`src/rtl/clock_set_ctrl.sv`:
```
// clock_set_ctrl
// Wall-clock timekeeper (hh:mm:ss, binary) with a RUN / SET_HOUR / SET_MIN
// edit state machine. It consumes debounced one-cycle key pulses, times out
// of edit mode after TIMEOUT_S idle seconds, and drives a blink flag for the
// display mux. All outputs are registered.
module clock_set_ctrl #(
  parameter int TIMEOUT_S = 30
) (
  input  logic       clock,
  input  logic       reset,
  input  logic       sec_tick,
  input  logic       blink_tick,
  input  logic       key_mode,
  input  logic       key_inc,
  output logic [4:0] hour,
  output logic [5:0] minute,
  output logic [5:0] second,
  output logic [1:0] mode,
  output logic       blink
);

  localparam int CW = (TIMEOUT_S < 1) ? 1 : $clog2(TIMEOUT_S + 1);
  localparam logic [CW-1:0] CNT_MAX = CW'(TIMEOUT_S);

  typedef enum logic [1:0] {
    RUN      = 2'd0,
    SET_HOUR = 2'd1,
    SET_MIN  = 2'd2,
    ILLEGAL  = 2'd3
  } state_t;

  state_t        state, state_nxt;
  logic [4:0]    hour_nxt;
  logic [5:0]    minute_nxt, second_nxt;
  logic          blink_nxt;
  logic [CW-1:0] cnt, cnt_nxt;

  assign mode = state;

  // State, time fields, blink flag and timeout counter registers.
  always_ff @(posedge clock or negedge reset) begin
    if (!reset) begin
      state  <= RUN;
      hour   <= '0;
      minute <= '0;
      second <= '0;
      blink  <= 1'b0;
      cnt    <= '0;
    end else begin
      state  <= state_nxt;
      hour   <= hour_nxt;
      minute <= minute_nxt;
      second <= second_nxt;
      blink  <= blink_nxt;
      cnt    <= cnt_nxt;
    end
  end

  // Next-state logic: timekeeping in RUN, field edits and timeout while editing.
  always_comb begin
    state_nxt  = state;
    hour_nxt   = hour;
    minute_nxt = minute;
    second_nxt = second;
    blink_nxt  = blink;
    cnt_nxt    = cnt;

    case (state)
      RUN: begin
        blink_nxt = 1'b0;
        cnt_nxt   = '0;
        if (sec_tick) begin
          if (second == 6'd59) begin
            second_nxt = '0;
            if (minute == 6'd59) begin
              minute_nxt = '0;
              hour_nxt   = (hour == 5'd23) ? 5'd0 : hour + 5'd1;
            end else begin
              minute_nxt = minute + 6'd1;
            end
          end else begin
            second_nxt = second + 6'd1;
          end
        end
        if (key_mode) begin
          state_nxt = SET_HOUR;
          blink_nxt = 1'b1;
        end
      end

      SET_HOUR, SET_MIN: begin
        if (cnt == CNT_MAX) begin
          state_nxt = RUN;
          blink_nxt = 1'b0;
          cnt_nxt   = '0;
        end else if (key_mode) begin
          cnt_nxt = '0;
          if (state == SET_HOUR) begin
            state_nxt = SET_MIN;
            blink_nxt = 1'b1;
          end else begin
            state_nxt  = RUN;
            second_nxt = '0;
            blink_nxt  = 1'b0;
          end
        end else if (key_inc) begin
          cnt_nxt   = '0;
          blink_nxt = 1'b1;
          if (state == SET_HOUR)
            hour_nxt = (hour == 5'd23) ? 5'd0 : hour + 5'd1;
          else
            minute_nxt = (minute == 6'd59) ? 6'd0 : minute + 6'd1;
        end else begin
          if (blink_tick)
            blink_nxt = ~blink;
          if (sec_tick && (cnt != CNT_MAX))
            cnt_nxt = cnt + 1'b1;
        end
      end

      default: begin
        state_nxt = RUN;
        blink_nxt = 1'b0;
        cnt_nxt   = '0;
      end
    endcase
  end

endmodule
```
`config.mk`:
```
export PLATFORM = asap7
export DESIGN_NAME = clock_set_ctrl
export DESIGN_NICKNAME = d
export VERILOG_FILES = /design/src/rtl/clock_set_ctrl.sv
export SDC_FILE = /design/constraint.sdc
export NUM_CORES = 1
export LEC_CHECK = 0
export BUFFER_PORTS_ARGS = -buffer_cell BUFx2_ASAP7_75t_R
export CAP_MARGIN = 20
export CORE_UTILIZATION = 36
export CORNER = BC
export DETAILED_ROUTE_END_ITERATION = 8
export GPL_TIMING_DRIVEN = 1
export HOLD_SLACK_MARGIN = 3.0
export SYNTH_ARGS = -nofsm -noshare
export SYNTH_HDL_FRONTEND = slang
export SYNTH_SLANG_ARGS = --single-unit
```
`constraint.sdc`:
```
# times in ps, capacitances in fF
create_clock -name clock -period 203 [get_ports clock]
set_input_delay 40.6 -clock clock [delete_from_list [all_inputs] [get_ports clock]]
set_output_delay 40.6 -clock clock [all_outputs]
set_load 1 [all_outputs]
```
`asap7_excerpts/config.mk`:
```
# Some lines of asap7/config.mk
# The design's config.mk overrides what is set with ?=.
export DONT_USE_CELLS          = *x1p*_ASAP7* *xp*_ASAP7*
export DONT_USE_CELLS          += SDF* ICG*
export MIN_ROUTING_LAYER       ?= M2
export MIN_CLK_ROUTING_LAYER   ?= M4
export MAX_ROUTING_LAYER       ?= M7
```
`asap7_excerpts/tech.lef`:
```
# Some lines of asap7/lef/asap7_tech_1x_201209.lef
LAYER M1
  TYPE ROUTING ;
  DIRECTION VERTICAL ;
  PITCH 0.036 ;
  WIDTH 0.018 ;
END M1
LAYER M2
  TYPE ROUTING ;
  DIRECTION HORIZONTAL ;
  WIDTH 0.018 ;
  PITCH 0.045 0.036 ;
END M2
LAYER M3
  TYPE ROUTING ;
  DIRECTION VERTICAL ;
  PITCH 0.036 ;
  WIDTH 0.018 ;
END M3
LAYER M4
  TYPE ROUTING ;
  DIRECTION HORIZONTAL ;
  PITCH 0.048 ;
  WIDTH 0.024 ;
END M4
LAYER M5
  TYPE ROUTING ;
  DIRECTION VERTICAL ;
  PITCH 0.048 ;
  WIDTH 0.024 ;
END M5
LAYER M6
  TYPE ROUTING ;
  DIRECTION HORIZONTAL ;
  PITCH 0.064 ;
  WIDTH 0.032 ;
END M6
LAYER M7
  TYPE ROUTING ;
  DIRECTION VERTICAL ;
  PITCH 0.064 ;
  WIDTH 0.032 ;
  TYPE ROUTING ;
  DIRECTION VERTICAL ;
END M7
# Some lines of asap7/lef/asap7sc7p5t_28_R_1x_220121a.lef
SITE asap7sc7p5t
  CLASS CORE ;
  SIZE 0.054 BY 0.270 ;
END asap7sc7p5t
```
`asap7_excerpts/setRC.tcl`:
```
# Some lines of asap7/setRC.tcl
# Resistance in kohm and capacitance in fF, per um of wire. Final timing uses extracted values instead.
set_layer_rc -layer M2 -resistance 4.62311E-02 -capacitance 1.84542E-01
set_layer_rc -layer M3 -resistance 3.63251E-02 -capacitance 1.53955E-01
set_layer_rc -layer M4 -resistance 2.03083E-02 -capacitance 1.89434E-01
set_layer_rc -layer M5 -resistance 1.93005E-02 -capacitance 1.71593E-01
set_layer_rc -layer M6 -resistance 1.18619E-02 -capacitance 1.76146E-01
set_layer_rc -layer M7 -resistance 1.25311E-02 -capacitance 1.47030E-01
set_wire_rc -signal -resistance 3.23151E-02 -capacitance 1.73323E-01
set_wire_rc -clock -resistance 5.13971E-02 -capacitance 1.44549E-01
```
`asap7_excerpts/cells.lib`:
```
/* Parts of the Liberty data used for synthesis and timing (excerpt, values as in the source). It
   holds, for a selection of cell families, the type with the most total area after synthesis (run
   1). Some cells of the worst setup path after synthesis (run 1) are included. Delay tables are
   given for some arcs of that path. Units and nominal conditions, the same in each file, are given
   once. Other cells, attributes and tables are omitted. */
/* asap7/lib/NLDM/asap7sc7p5t_AO_RVT_FF_nldm_211120.lib.gz */
library (asap7sc7p5t_AO_RVT_FF_nldm_211120) {
  delay_model : table_lookup;
  capacitive_load_unit (1,ff);
  leakage_power_unit : "1pW";
  time_unit : "1ps";
  voltage_unit : "1V";
  nom_temperature : 0;
  nom_voltage : 0.77;
  operating_conditions (PVT_0P77V_0C) {
    process : 1;
    temperature : 0;
    voltage : 0.77;
  }
  cell (AO21x1_ASAP7_75t_R) {
    area : 0.08748;
    leakage_power () {
      value : 82.0151;
    }
    pin (Y) {
      direction : output;
      function : "(A1 * A2) + (B)";
    }
    pin (A1) {
      direction : input;
      capacitance : 0.620008;
    }
    pin (A2) {
      direction : input;
      capacitance : 0.634173;
    }
    pin (B) {
      direction : input;
      capacitance : 0.634463;
    }
  }
}
/* asap7/lib/NLDM/asap7sc7p5t_INVBUF_RVT_FF_nldm_220122.lib.gz */
library (asap7sc7p5t_INVBUF_RVT_FF_nldm_211120) {
  cell (INVx1_ASAP7_75t_R) {
    area : 0.04374;
    leakage_power () {
      value : 32.6162;
    }
    pin (Y) {
      direction : output;
      function : "!A";
    }
    pin (A) {
      direction : input;
      capacitance : 0.683716;
    }
  }
}
/* asap7/lib/NLDM/asap7sc7p5t_OA_RVT_FF_nldm_211120.lib.gz */
library (asap7sc7p5t_OA_RVT_FF_nldm_211120) {
  lu_table_template (delay_template_7x7_x1) {
    variable_1 : input_net_transition;
    variable_2 : total_output_net_capacitance;
  }
  cell (OA31x2_ASAP7_75t_R) {
    area : 0.2187;
    pin (Y) {
      direction : output;
      function : "(A1 * B1) + (A2 * B1) + (A3 * B1)";
      timing () {
        related_pin : "A2";
        timing_sense : positive_unate;
        timing_type : combinational;
        cell_fall (delay_template_7x7_x1) {
          index_1 ("5, 10, 20, 40, 80, 160, 320");
          index_2 ("1.44, 2.88, 5.76, 11.52, 23.04, 46.08, 92.16");
          values ( \
            "16.9133, 19.444, 23.619, 30.912, 44.5611, 71.363, 124.811", \
            "18.0389, 20.5606, 24.7433, 32.0364, 45.698, 72.4993, 125.951", \
            "20.169, 22.7025, 26.8755, 34.1278, 47.7733, 74.5721, 128.016", \
            "23.3305, 25.9597, 30.285, 37.6768, 51.4111, 78.2334, 131.679", \
            "27.9341, 30.7251, 35.1035, 42.5763, 56.5004, 83.4351, 136.868", \
            "33.9948, 36.9743, 41.6857, 49.3493, 63.28, 90.241, 143.878", \
            "41.6409, 45.0801, 50.1048, 58.4495, 72.5127, 99.4901, 153.109" \
          );
        }
      }
    }
    pin (A1) {
      direction : input;
      capacitance : 0.976859;
    }
    pin (A2) {
      direction : input;
      capacitance : 0.981166;
    }
    pin (A3) {
      direction : input;
      capacitance : 1.15869;
    }
    pin (B1) {
      direction : input;
      capacitance : 0.556164;
    }
  }
}
/* asap7/lib/NLDM/asap7sc7p5t_SEQ_RVT_FF_nldm_220123.lib */
library (asap7sc7p5t_SEQ_RVT_FF_nldm_220123) {
  lu_table_template (delay_template_7x7) {
    variable_1 : input_net_transition;
    variable_2 : total_output_net_capacitance;
  }
  cell (DFFASRHQNx1_ASAP7_75t_R) {
    area : 0.37908;
    leakage_power () {
      value : 190.671;
    }
    pin (QN) {
      direction : output;
      function : "IQN";
      timing () {
        related_pin : "CLK";
        timing_sense : non_unate;
        timing_type : rising_edge;
        cell_fall (delay_template_7x7) {
          index_1 ("5, 10, 20, 40, 80, 160, 320");
          index_2 ("0.72, 1.44, 2.88, 5.76, 11.52, 23.04, 46.08");
          values ( \
            "36.5224, 40.4407, 46.7566, 56.3899, 71.9257, 99.6584, 153.253", \
            "38.0546, 41.9779, 48.2945, 57.9249, 73.4601, 101.169, 154.744", \
            "40.8568, 44.7739, 51.0991, 60.73, 76.2625, 103.966, 157.508", \
            "45.0069, 48.9207, 55.2367, 64.8754, 80.4174, 108.155, 161.747", \
            "50.5199, 54.4289, 60.7485, 70.3828, 85.9414, 113.695, 167.257", \
            "57.7569, 61.6462, 67.9493, 77.5765, 93.1119, 120.851, 174.49", \
            "66.8251, 70.6945, 76.9778, 86.5942, 102.135, 129.85, 183.41" \
          );
        }
      }
    }
    pin (CLK) {
      direction : input;
      capacitance : 0.503152;
    }
    pin (D) {
      direction : input;
      capacitance : 0.623429;
    }
    pin (RESETN) {
      direction : input;
      capacitance : 0.802909;
    }
    pin (SETN) {
      direction : input;
      capacitance : 1.16446;
    }
    ff (IQN,IQNN) {
      clear : "!SETN";
      clocked_on : "CLK";
      next_state : "!D";
      preset : "!RESETN";
    }
  }
}
```
# Yosys cells after proc, flatten, opt, wreduce, memory -nomap -nowiden
# Cells that the tools add are included.
# word_totals
inputBits,6
register_bits,25
out_inout_bits,20
# classes
eq_ne,20
reduce_logical,8
muxes,40
bitwise_logic,1
n_addsub,4
# op_table
operator,n
6-bit two-way mux,12
5-bit two-way mux,13
6-bit case mux with 2 select lines,2
2-bit inequality test (second input constant),10
5-bit inequality test (second input constant),3
6-bit by 1-bit adder with 6-bit output (second input constant),2
6-bit equality test (second input constant),2
5-bit by 1-bit adder with 5-bit output (second input constant),2
5-bit equality test (second input constant),2
5-bit case mux with 2 select lines,1
2-bit two-way mux,4
8-bit AND reduction,1
7-bit AND reduction,1
1-bit two-way mux,6
5-bit AND reduction,1
2-bit case mux with 2 select lines,1
3-bit inequality test (second input constant),1
2-bit by 1-bit equality test with 1-bit output (second input constant),1
2-bit equality test (second input constant),1
2-bit logical NOT,1
1-bit case mux with 2 select lines,1
2-bit AND reduction,1
2-bit nonzero test,1
2-bit OR reduction,1
2 further kinds,2

# Longest topological paths before layout
# Gate-level depths: netlist (run 1).
# depth
depth_word,7
ltp_mapped,7
depth_no_buf,5

# Least setup slack after synthesis (run 1)
# No wires, ideal clock.
# synth_timing
kind,register to register
startpoint,register second[0]
endpoint,register hour[2]
setup_time_ps,15.2
t_required_ps,187.8
n_path_buf,0
slack_ps,13.1
t_arrival_ps,174.6
path_stages_with_launch,6
cell_sequence,DFFASRHQNx1 OR2x2 OR5x1 OA31x2 OR4x1 XNOR2x1
# synth_via
elab_chain_cells,3
# synth_rtl
element,line_no,text
start: declaration,17,"output logic [5:0] second,"
start signal: assignment,53,second <= second_nxt;
6-bit equality test,73,if (second == 6'd59) begin
2-bit inequality test (no source line),n/a,
8-bit AND reduction (no source line),n/a,
end signal: assignment,51,hour <= hour_nxt;
end: declaration,15,"output logic [4:0] hour,"
# Every way passes these cells.
# A chain may end at the register's enable or synchronous reset.

# Worst setup path after layout (run 1)
# layout_timing
startpoint,register cnt[1]
endpoint,register minute[5]
# layout_via
elab_chain_cells,3
# layout_rtl
element,line_no,text
start: declaration,36,"logic [CW-1:0] cnt, cnt_nxt;"
start signal: assignment,55,cnt <= cnt_nxt;
5-bit equality test,92,if (cnt == CNT_MAX) begin
2-bit inequality test (no source line),n/a,
7-bit AND reduction (no source line),n/a,
end signal: assignment,52,minute <= minute_nxt;
end: declaration,16,"output logic [5:0] minute,"
# Every way passes these cells.

# Use of the excerpt's cells after synthesis (run 1)
# synth_cells_by_type
lib_cell,n,area_um2
DFFASRHQNx1,25,9.477
AO21x1,13,1.137
INVx1,24,1.050
OA31x2,1,0.219
types not in the excerpt (29),97,10.264
total,160,22.147

# Slew, load and delay along the worst setup path after synthesis (run 1)
# No wires, ideal clock.
# synth_launch
kind,register to register
launch_clk_at_ps,0.0
# synth_path_arcs
lib_cell,arc,edge_in_out,in_slew_ps,fanout,output_load_fF,arc_delay_ps
DFFASRHQNx1,CLK -> QN,rise -> fall,0.0,6,4.17,49.5
OR2x2,A -> Y,fall -> fall,32.9,2,1.17,21.8
OR5x1,E -> Y,fall -> fall,8.0,3,2.14,37.7
OA31x2,A2 -> Y,fall -> fall,19.2,6,4.78,25.3
OR4x1,C -> Y,fall -> fall,17.9,1,1.70,31.0
XNOR2x1,B -> Y,fall -> rise,15.3,1,0.62,9.4
# synth_capture
t_arrival_ps,174.6
t_required_ps,187.8
slack_ps,13.1

==> results_dict.tcl, run 1 <==
set metrics [dict create \
    outcome "completed" \
    synthCells 160 \
    max_cap_viol_count 0 \
    start_kind "flop" \
    routed-via-count 1610 \
    yosysWarningCount 1 \
    clock-sinks 25 \
    rr_startpoint "cnt[1]" \
    synth_top_cells_by_count "DFFASRHQNx1 (25), INVx1 (24), AO21x1 (13)" \
    cts_tree "done" \
    max_stage_delay_ps 53 \
    synth_area_leaders "DFFASRHQNx1 (43%), AO21x1 (5.1%), INVx1 (4.7%)" \
    fin_crit_ps 197 \
    num_io_pins 26 \
    setup.worst_path.end_class "flop" \
    crit_chain "OR4x1 -> OA21x2 -> OA221x2 -> AND4x1 -> OAI22x1" \
    ys_types 33 \
    clockBufferDepth 2 \
    die_width_um 9.84 \
    drt_iter0_drc 25 \
    synth_top_area_cell "DFFASRHQNx1" \
    gr-total-overflow 0 \
    area_growth_pct 27.3 \
    cpMaxStageDelayCell "DFFASRHQNx1" \
    port_buffers 25 \
    cts.clk_slew.worst_paths_ps 32 \
    ir_drop_mv 6.21 \
    path_class "reg2reg" \
    critPathArrivalTime_ps 221 \
    finalSetupTns_ps 0 \
    cp_max_fo 11 \
    fmaxAchievable_mhz 5070 \
    slew_headroom_pct 74.0 \
    rr_endpoint "minute[5]" \
    multi_input_area_sq_um 11.1 \
    grt_pass1_wl_um 669 \
    crit_buf_inv 0 \
    syn_avg_cell_area_sq_um 0.138 \
    htreeDepth 1 \
    grt_max_degree 26 \
    rrSetupSlack_ps 6 \
    crit_required_ps 226 \
    insertion_delay_ps 37 \
    cts_inserted_buffers 3 \
    n_fill_cell 333 \
    ys_async_sr_fraction_pct 100 \
    grtUsageTotal_pct 5.19 \
    min_path_type "in2async" \
    wirelength_um 393 \
    tightestPinTransition_ps 83.2 \
    rsz0062_at_grt "no" \
    synthFlopType "DFFASRHQNx1" \
    core_area_sq_um 58.8 \
    cp_top_family "compound AO/OA/AOI/OAI gates" \
    dieArea_sq_um 96.9 \
    place_hpwl_um 311 \
    num_rows 28 \
    gp_congestion 0.538 \
    path_depth 5 \
    hold_violations 0 \
    ys_ff_latch 25 \
    fin_skew_ps 3.90 \
    drive_above_1_share_pct 33.5 \
    setup_violations 0 \
    start_util_pct 37.7 \
    clock-root-buffer "BUFx2" \
    cts-resized-gates 0 \
    drt-m2-wl_um 178 \
    synth_top_cell_area_share_pct 42.8 \
    synth_area_sq_um 22.1 \
    grt_pass1_vias 1524 \
    drt_first_pass_iters 3 \
    leakage_uw 0.0144 \
    wl_m4_um 21 \
    ant_nets 0 \
    post-place-cells 277 \
    die_y_um 9.84 \
    slew_violations 0 \
    wire_per_inst_um 1.39 \
    fin_cells 283 \
    pwr_density_cell_mw_per_mm2 34200 \
    ys_seq_area_share_pct 42.8 \
    ff2ff_path_depth 5 \
    timing.final.crit_share_pct 97.1 \
    drcViolationCount 0 \
    ff_latch_area_sq_um 9.48 \
    avgViaCountPerCell 5.69 \
    m3_length_um 182 \
    design.final.nets 234 \
    synth_most_common_cell "DFFASRHQNx1" \
    n_antenna_cell 0 \
]
[repair_timing]
item / CTS / global route
setup buffers: 0 / 2
hold buffers: 0 / 0
endpoints found under the setup margin: 0 / 1
[layer usage]
layer,track usage [%],vias up,share of wire (%)
M7,0,-,0
M6,0,0,0
M5,1.65,0,2.8
M4,1.54,15,5.3
M3,9.77,55,46
M2,12.4,892,45
M1,-,648,-
[sequential cells by signal (all words and copies together) (netlist names)]
register,count
blink,1
cnt,5
hour,5
minute,6
mode,2
second,6
[worst max path at each step]
stage                          from        end  slack (ps)
after detailed placement  second[1]    hour[2]           8
final                        cnt[1]  minute[5]           6
after global routing         cnt[1]  minute[5]           3
after CTS                 second[1]    hour[2]           3
after floorplan           second[0]    hour[2]          13
after global placement    second[1]    hour[2]          11
[power breakdown]
part | total [uW] | internal (uW) | switching, uW
clock network | 82.2 | 26.5 | 55.7
logic | 574 | 289 | 285
registers | 308 | 250 | 58.4
[layout by cell type (no fill, tap or decap)]
cell type / Yosys / routed
AND2x2: 11 / 11
AND3x1: 7 / 7
AND4x1: 5 / 5
AND5x1: 1 / 1
AO21x1: 13 / 13
AO31x2: 1 / 1
AOI211x1: 1 / 1
AOI21x1: 7 / 7
AOI22x1: 1 / 1
BUFx2: 1 / 29
BUFx3: 1 / 16
BUFx6f: 1 / 1
DFFASRHQNx1: 25 / 25
INVx1: 24 / 24
INVx2: 3 / 3
NAND2x1: 6 / 6
NAND3x1: 1 / 1
NOR2x1: 10 / 10
OA211x2: 1 / 1
OA21x2: 4 / 4
OA221x2: 1 / 1
OA22x2: 1 / 1
OA31x2: 1 / 1
OAI21x1: 5 / 5
OAI22x1: 2 / 2
OR2x2: 2 / 2
OR3x1: 10 / 10
OR4x1: 5 / 5
OR5x1: 1 / 1
TIEHIx1: 1 / 25
XNOR2x1: 2 / 2
XNOR2x2: 3 / 3
XOR2x2: 2 / 2
[kinds of logic (layout without fill, tap and decap cells)]
| kind of cell | count (synthesis) | count (layout) | share of synthesized area, % |
|---|---|---|---|
| AOI/OAI and AO/OA | 38 | 38 | 20.3 |
| and+or+nand+nor | 59 | 59 | 24.6 |
| xor gates and xnor gates | 7 | 7 | 5.20 |
| DFF | 25 | 25 | 42.8 |
| buffers and inverters | 30 | 73 | 6.91 |
| other | 1 | 25 | 0.197 |
[metrics by stage]
step	hold WS [ps]	area (sq um)	total power [uW]	setup slack, ps	util [%]
after floorplan	23.7	23.2	719	13.1	-
after global placement	43.0	27.7	881	10.8	47.1
after detailed placement	43.1	27.7	882	7.66	47.1
after CTS	11.2	28.0	963	2.60	47.6
after global routing	12.3	28.2	1010	3.37	47.9
final	10.8	28.2	965	5.82	47.9
[area by class of cell]
class	instances	share of cell area [%]
tap	56	5.79
timing repair buffer	42	12.0
sequential	25	33.6
inverter	27	4.35
clock buffer	4	1.03
tie	25	3.88
multi-input combinational	104	39.4
Power figures use the tool's default switching activity.
==> run 2, diff against run 1 <==
--- a/config.mk
+++ b/config.mk
@@ -7,6 +7,7 @@
 export LEC_CHECK = 0
 export BUFFER_PORTS_ARGS = -buffer_cell BUFx2_ASAP7_75t_R
 export CAP_MARGIN = 20
+export CORE_MARGIN = 1.2
 export CORE_UTILIZATION = 36
 export CORNER = BC
 export DETAILED_ROUTE_END_ITERATION = 8
==> run 2 against run 1 <==
Non-clock buffer count down 3. Cell count decreased by 1.1%. Via count fell by 0.87%. First-iteration DRC count up 36%. Critical path type unchanged. Highest routed layer unchanged.
==> results_dict.tcl, run 2 (same netlist as run 1, synthesis figures left out) <==
set metrics [dict create \
    outcome "completed" \
    die_width_um 10.2 \
    gr-total-overflow 0 \
    area_growth_pct 25.8 \
    design.final.nets 231 \
    start_util_pct 37.7 \
    n_antenna_cell 0 \
    drt-m2-wl_um 173 \
    cts_tree "done" \
    dpl_cell_area_sq_um 27.6 \
    pwr_density_cell_mw_per_mm2 34000 \
    fmaxAchievable_mhz 5090 \
    port_buffers 25 \
    wirelength_um 393 \
    cts-resized-gates 0 \
    layout_commonest_cell "BUFx2" \
    cpMaxStageDelayCell "DFFASRHQNx1" \
    crit_required_ps 227 \
    place_hpwl_um 307 \
    cts_inserted_buffers 3 \
    hold_violations 0 \
    fin_skew_ps 3.82 \
    core_area_sq_um 58.8 \
    insertion_delay_ps 37 \
    gp_congestion 0.544 \
    clockBufferDepth 2 \
    die_y_um 10.2 \
    dieArea_sq_um 105 \
    rr_startpoint "mode[1]" \
    htreeDepth 1 \
    slew_violations 0 \
    start_kind "flop" \
    routed-via-count 1596 \
    max_stage_delay_ps 69 \
    ant_nets 0 \
    grtUsageTotal_pct 4.90 \
    num_io_pins 26 \
    critPathArrivalTime_ps 221 \
    drt_first_pass_iters 2 \
    clock-root-buffer "BUFx2" \
    m3_length_um 175 \
    drcViolationCount 0 \
    setup.worst_path.end_class "flop" \
    crit_chain "INVx2 -> AND3x1 -> OA221x2 -> AND4x1 -> AO21x1" \
    timing.final.crit_share_pct 96.8 \
    worst_hold_slack_ps 11.5 \
    top_regs "minute x6, second x6" \
    cp_max_fo 11 \
    path_class "reg2reg" \
    tightestPinTransition_ps 83.3 \
    wl_m4_um 33 \
    min_path_type "in2async" \
    finalSetupTns_ps 0 \
    clock-sinks 25 \
    ir_drop_mv 5.99 \
    rsz0062_at_grt "no" \
    rr_endpoint "minute[3]" \
    cts_setup_buffers 0 \
    drive_above_1_share_pct 32.6 \
    ff_latch_area_sq_um 9.48 \
    avgViaCountPerCell 5.70 \
    ctsHoldBuffers 0 \
    drt_iter0_drc 34 \
    slew_headroom_pct 74.0 \
    multi_input_area_sq_um 11.1 \
    leakage_uw 0.0140 \
    rrSetupSlack_ps 6 \
    fin_crit_ps 197 \
    max_cap_viol_count 0 \
    ff2ff_path_depth 5 \
    num_rows 28 \
    postLayoutCellArea_sq_um 27.9 \
    cts.clk_slew.worst_paths_ps 31 \
    n_fill_cell 334 \
    final_cell_mix "BUFx2 (29), DFFASRHQNx1 (25), TIEHIx1 (25)" \
    wire_per_inst_um 1.40 \
    grt_pass1_vias 1490 \
    grt_max_degree 26 \
    setup_violations 0 \
    grt_pass1_wl_um 665 \
]
run 2: cell types whose count changed in the layout (fill, tap and decap cells not counted), sizes merged:
cell	delta
BUF	-3
run 2: critical path: cells and delay by family, from the launching register on:
family / cells / cell delay [ps]
compound gates: 2 / 43
buf+inv: 1 / 22
flops: 1 / 69
simple gates: 2 / 47
run 2: worst max path at each step:
| stage | from | endpoint | slack (ps) | depth (start not counted) |
|---|---|---|---|---|
| after floorplan | second[0] | hour[2] | 13 | 5 |
| after global placement | minute[5] | hour[2] | 13 | 5 |
| final | mode[1] | minute[3] | 6 | 5 |
| after detailed placement | mode[1] | minute[2] | 13 | 5 |
| after CTS | mode[1] | minute[3] | 7 | 5 |
| after global routing | mode[0] | mode[0] | 1 | 2 |
run 2: layer usage:
| metal | share of wire (%) | up-vias | GRT usage (%) |
|---|---|---|---|
| M6 | 0 | 0 | 0 |
| M3 | 45 | 74 | 8.74 |
| M5 | 2.5 | 0 | 1.41 |
| M7 | 0 | - | 0 |
| M1 | - | 639 | - |
| M2 | 44 | 870 | 12.1 |
| M4 | 8.4 | 13 | 1.79 |
run 2: layout make-up:
class                   count  share of cell area (%)
flip-flops and latches     25                    34.0
well taps                  56                    5.86
tie cells                  25                    3.92
repair buffers             39                    10.9
multi-input cells         104                    39.8
clock buffers               4                    1.05
inverters                  27                    4.40
run 2: power breakdown:
group          total [uW]  switching [uW]  leakage (uW)  internal, uW
Clock                82.0            55.5      0.000174          26.5
Combinational         547             272        0.0110           275
Sequential            317            67.1       0.00276           250
run 2: metrics by stage:
stage | util [%] | worst slack, ps | cells | total power (uW)
floorplan | - | 13.1 | 184 | 719
finish | 47.4 | 6.41 | 280 | 946
CTS | 47.4 | 7.21 | 280 | 954
detailed placement | 46.9 | 12.7 | 276 | 872
global placement | 46.9 | 13.1 | 276 | 873
global route | 47.4 | 1.38 | 280 | 989
==> run 3, diff against run 2 <==
--- a/config.mk
+++ b/config.mk
@@ -13,6 +13,7 @@
 export DETAILED_ROUTE_END_ITERATION = 8
 export GPL_TIMING_DRIVEN = 1
 export HOLD_SLACK_MARGIN = 3.0
+export RECOVER_POWER = 25
 export SYNTH_ARGS = -nofsm -noshare
 export SYNTH_HDL_FRONTEND = slang
 export SYNTH_SLANG_ARGS = --single-unit
==> constraint.sdc (replaced) <==
# times in ps, capacitances in fF
create_clock -name clock -period 203 [get_ports clock]
set_input_delay 40.6 -clock clock [delete_from_list [all_inputs] [get_ports clock]]
set_output_delay 40.6 -clock clock [all_outputs]
set_load 10 [all_outputs]
==> run 3 against run 2 <==
Sequential share of layout area shrank 0.28 points. Clock skew grew 0.19 ps. Via count grew 0.94%. Global-route usage is essentially flat.
==> results_dict.tcl, run 3 (same netlist as run 1, synthesis figures left out) <==
set metrics [dict create \
    slew_headroom_pct 74.0 \
    outcome "completed" \
    die_width_um 10.2 \
    htreeDepth 1 \
    die_y_um 10.2 \
    fmaxAchievable_mhz 5170 \
    grt_pass1_vias 1497 \
    drcViolationCount 0 \
    tightestPinTransition_ps 83.3 \
    hold_violations 0 \
    clockBufferDepth 2 \
    port_buffers 25 \
    cts-resized-gates 0 \
    rr_startpoint "cnt[4]" \
    timing.final.crit_share_pct 95.3 \
    min_path_type "in2async" \
    rr_endpoint "minute[5]" \
    leakage_uw 0.0142 \
    fin_skew_ps 4.01 \
    post-place-cells 276 \
    path_class "reg2reg" \
    ff2ff_path_depth 5 \
    cp_max_fo 11 \
    avgViaCountPerCell 5.71 \
    drt_first_pass_iters 2 \
    grt_pass1_wl_um 669 \
    cts_inserted_buffers 3 \
    clock-sinks 25 \
    final_cell_mix "BUFx2 (29), DFFASRHQNx1 (25), TIEHIx1 (25)" \
    fin_cells 282 \
    wire_per_inst_um 1.39 \
    routed-via-count 1611 \
    critPathArrivalTime_ps 216 \
    cts_tree "done" \
    ant_nets 0 \
    layout_commonest_cell "BUFx2" \
    cts.clk_slew.worst_paths_ps 32 \
    grt_max_degree 26 \
    max_cap_viol_count 0 \
    gr-total-overflow 0 \
    startpoint "cnt[4]" \
    gp_congestion 0.544 \
    design.final.nets 233 \
    fin_util_pct 47.8 \
    cp-endpoint "minute[5]" \
    top_regs "minute x6, second x6" \
    ctsHoldBuffers 0 \
    num_rows 28 \
    drt_iter0_drc 40 \
    crit_required_ps 226 \
    setup.worst_path.end_class "flop" \
    finalSetupTns_ps 0 \
    ir_drop_mv 6.35 \
    wirelength_um 393 \
    slew_violations 0 \
    core_area_sq_um 58.8 \
    cts_setup_buffers 1 \
    n_antenna_cell 0 \
    pwr_density_cell_mw_per_mm2 41700 \
    n_fill_cell 335 \
    dieArea_sq_um 105 \
    start_kind "flop" \
    rrSetupSlack_ps 10 \
    clock-root-buffer "BUFx2" \
    setup_violations 0 \
    start_util_pct 37.7 \
    num_io_pins 26 \
    grtUsageTotal_pct 4.93 \
    rsz0062_at_grt "no" \
    place_hpwl_um 307 \
    insertion_delay_ps 37 \
    drive_above_1_share_pct 33.2 \
    fin_crit_ps 193 \
    area_growth_pct 26.9 \
]
run 3: worst max-delay path, cell delays in order, from the launching register on:
cell	delay [ps]
DFFASRHQNx1	49
OR4x1	38
OA21x2	22
OA221x2	36
AND4x1	23
OAI22x1	9
run 3: worst min path at each step:
stage | start | end | slack [ps]
after floorplan | reset | blink | 24
after global placement | blink | blink | 43
after detailed placement | blink | blink | 43
after CTS | reset | hour[2] | 12
after global routing | reset | hour[2] | 11
final | reset | second[2] | 11
run 3: metal layers:
| layer | up-vias | GRT usage [%] | wire [um] |
|---|---|---|---|
| M5 | 0 | 1.32 | 9 |
| M7 | - | 0 | 0 |
| M2 | 875 | 12.1 | 169 |
| M6 | 0 | 0 | 0 |
| M4 | 13 | 1.83 | 35 |
| M1 | 643 | - | - |
| M3 | 80 | 8.87 | 178 |
run 3: where the power goes:
group / internal (uW) / switching [uW] / total (uW)
Clock: 26.5 / 56.0 / 82.6
Sequential: 250 / 52.5 / 303
Combinational: 291 / 496 / 787
Total: 567 / 605 / 1170
run 3: stage by stage:
stage	total power (uW)	instance area (sq um)	hold slack (ps)	setup slack (ps)
3_5_place_dp	1080	27.6	43.2	12.7
2_1_floorplan	929	23.2	23.7	3.14
4_1_cts	1170	27.9	12.2	1.14
6_report	1170	28.1	11.4	9.61
5_1_grt	1210	28.1	11.4	4.15
3_3_place_gp	1080	27.6	43.5	13.1
run 3: cell type report:
class                   count  area [sq um]  share of cell area (%)
inverters                  27          1.22                    4.36
tie cells                  25          1.09                    3.89
clock buffers               4         0.292                    1.04
well taps                  56          1.63                    5.81
repair buffers             41          3.28                    11.7
multi-input cells         104          11.1                    39.5
flip-flops and latches     25          9.48                    33.7
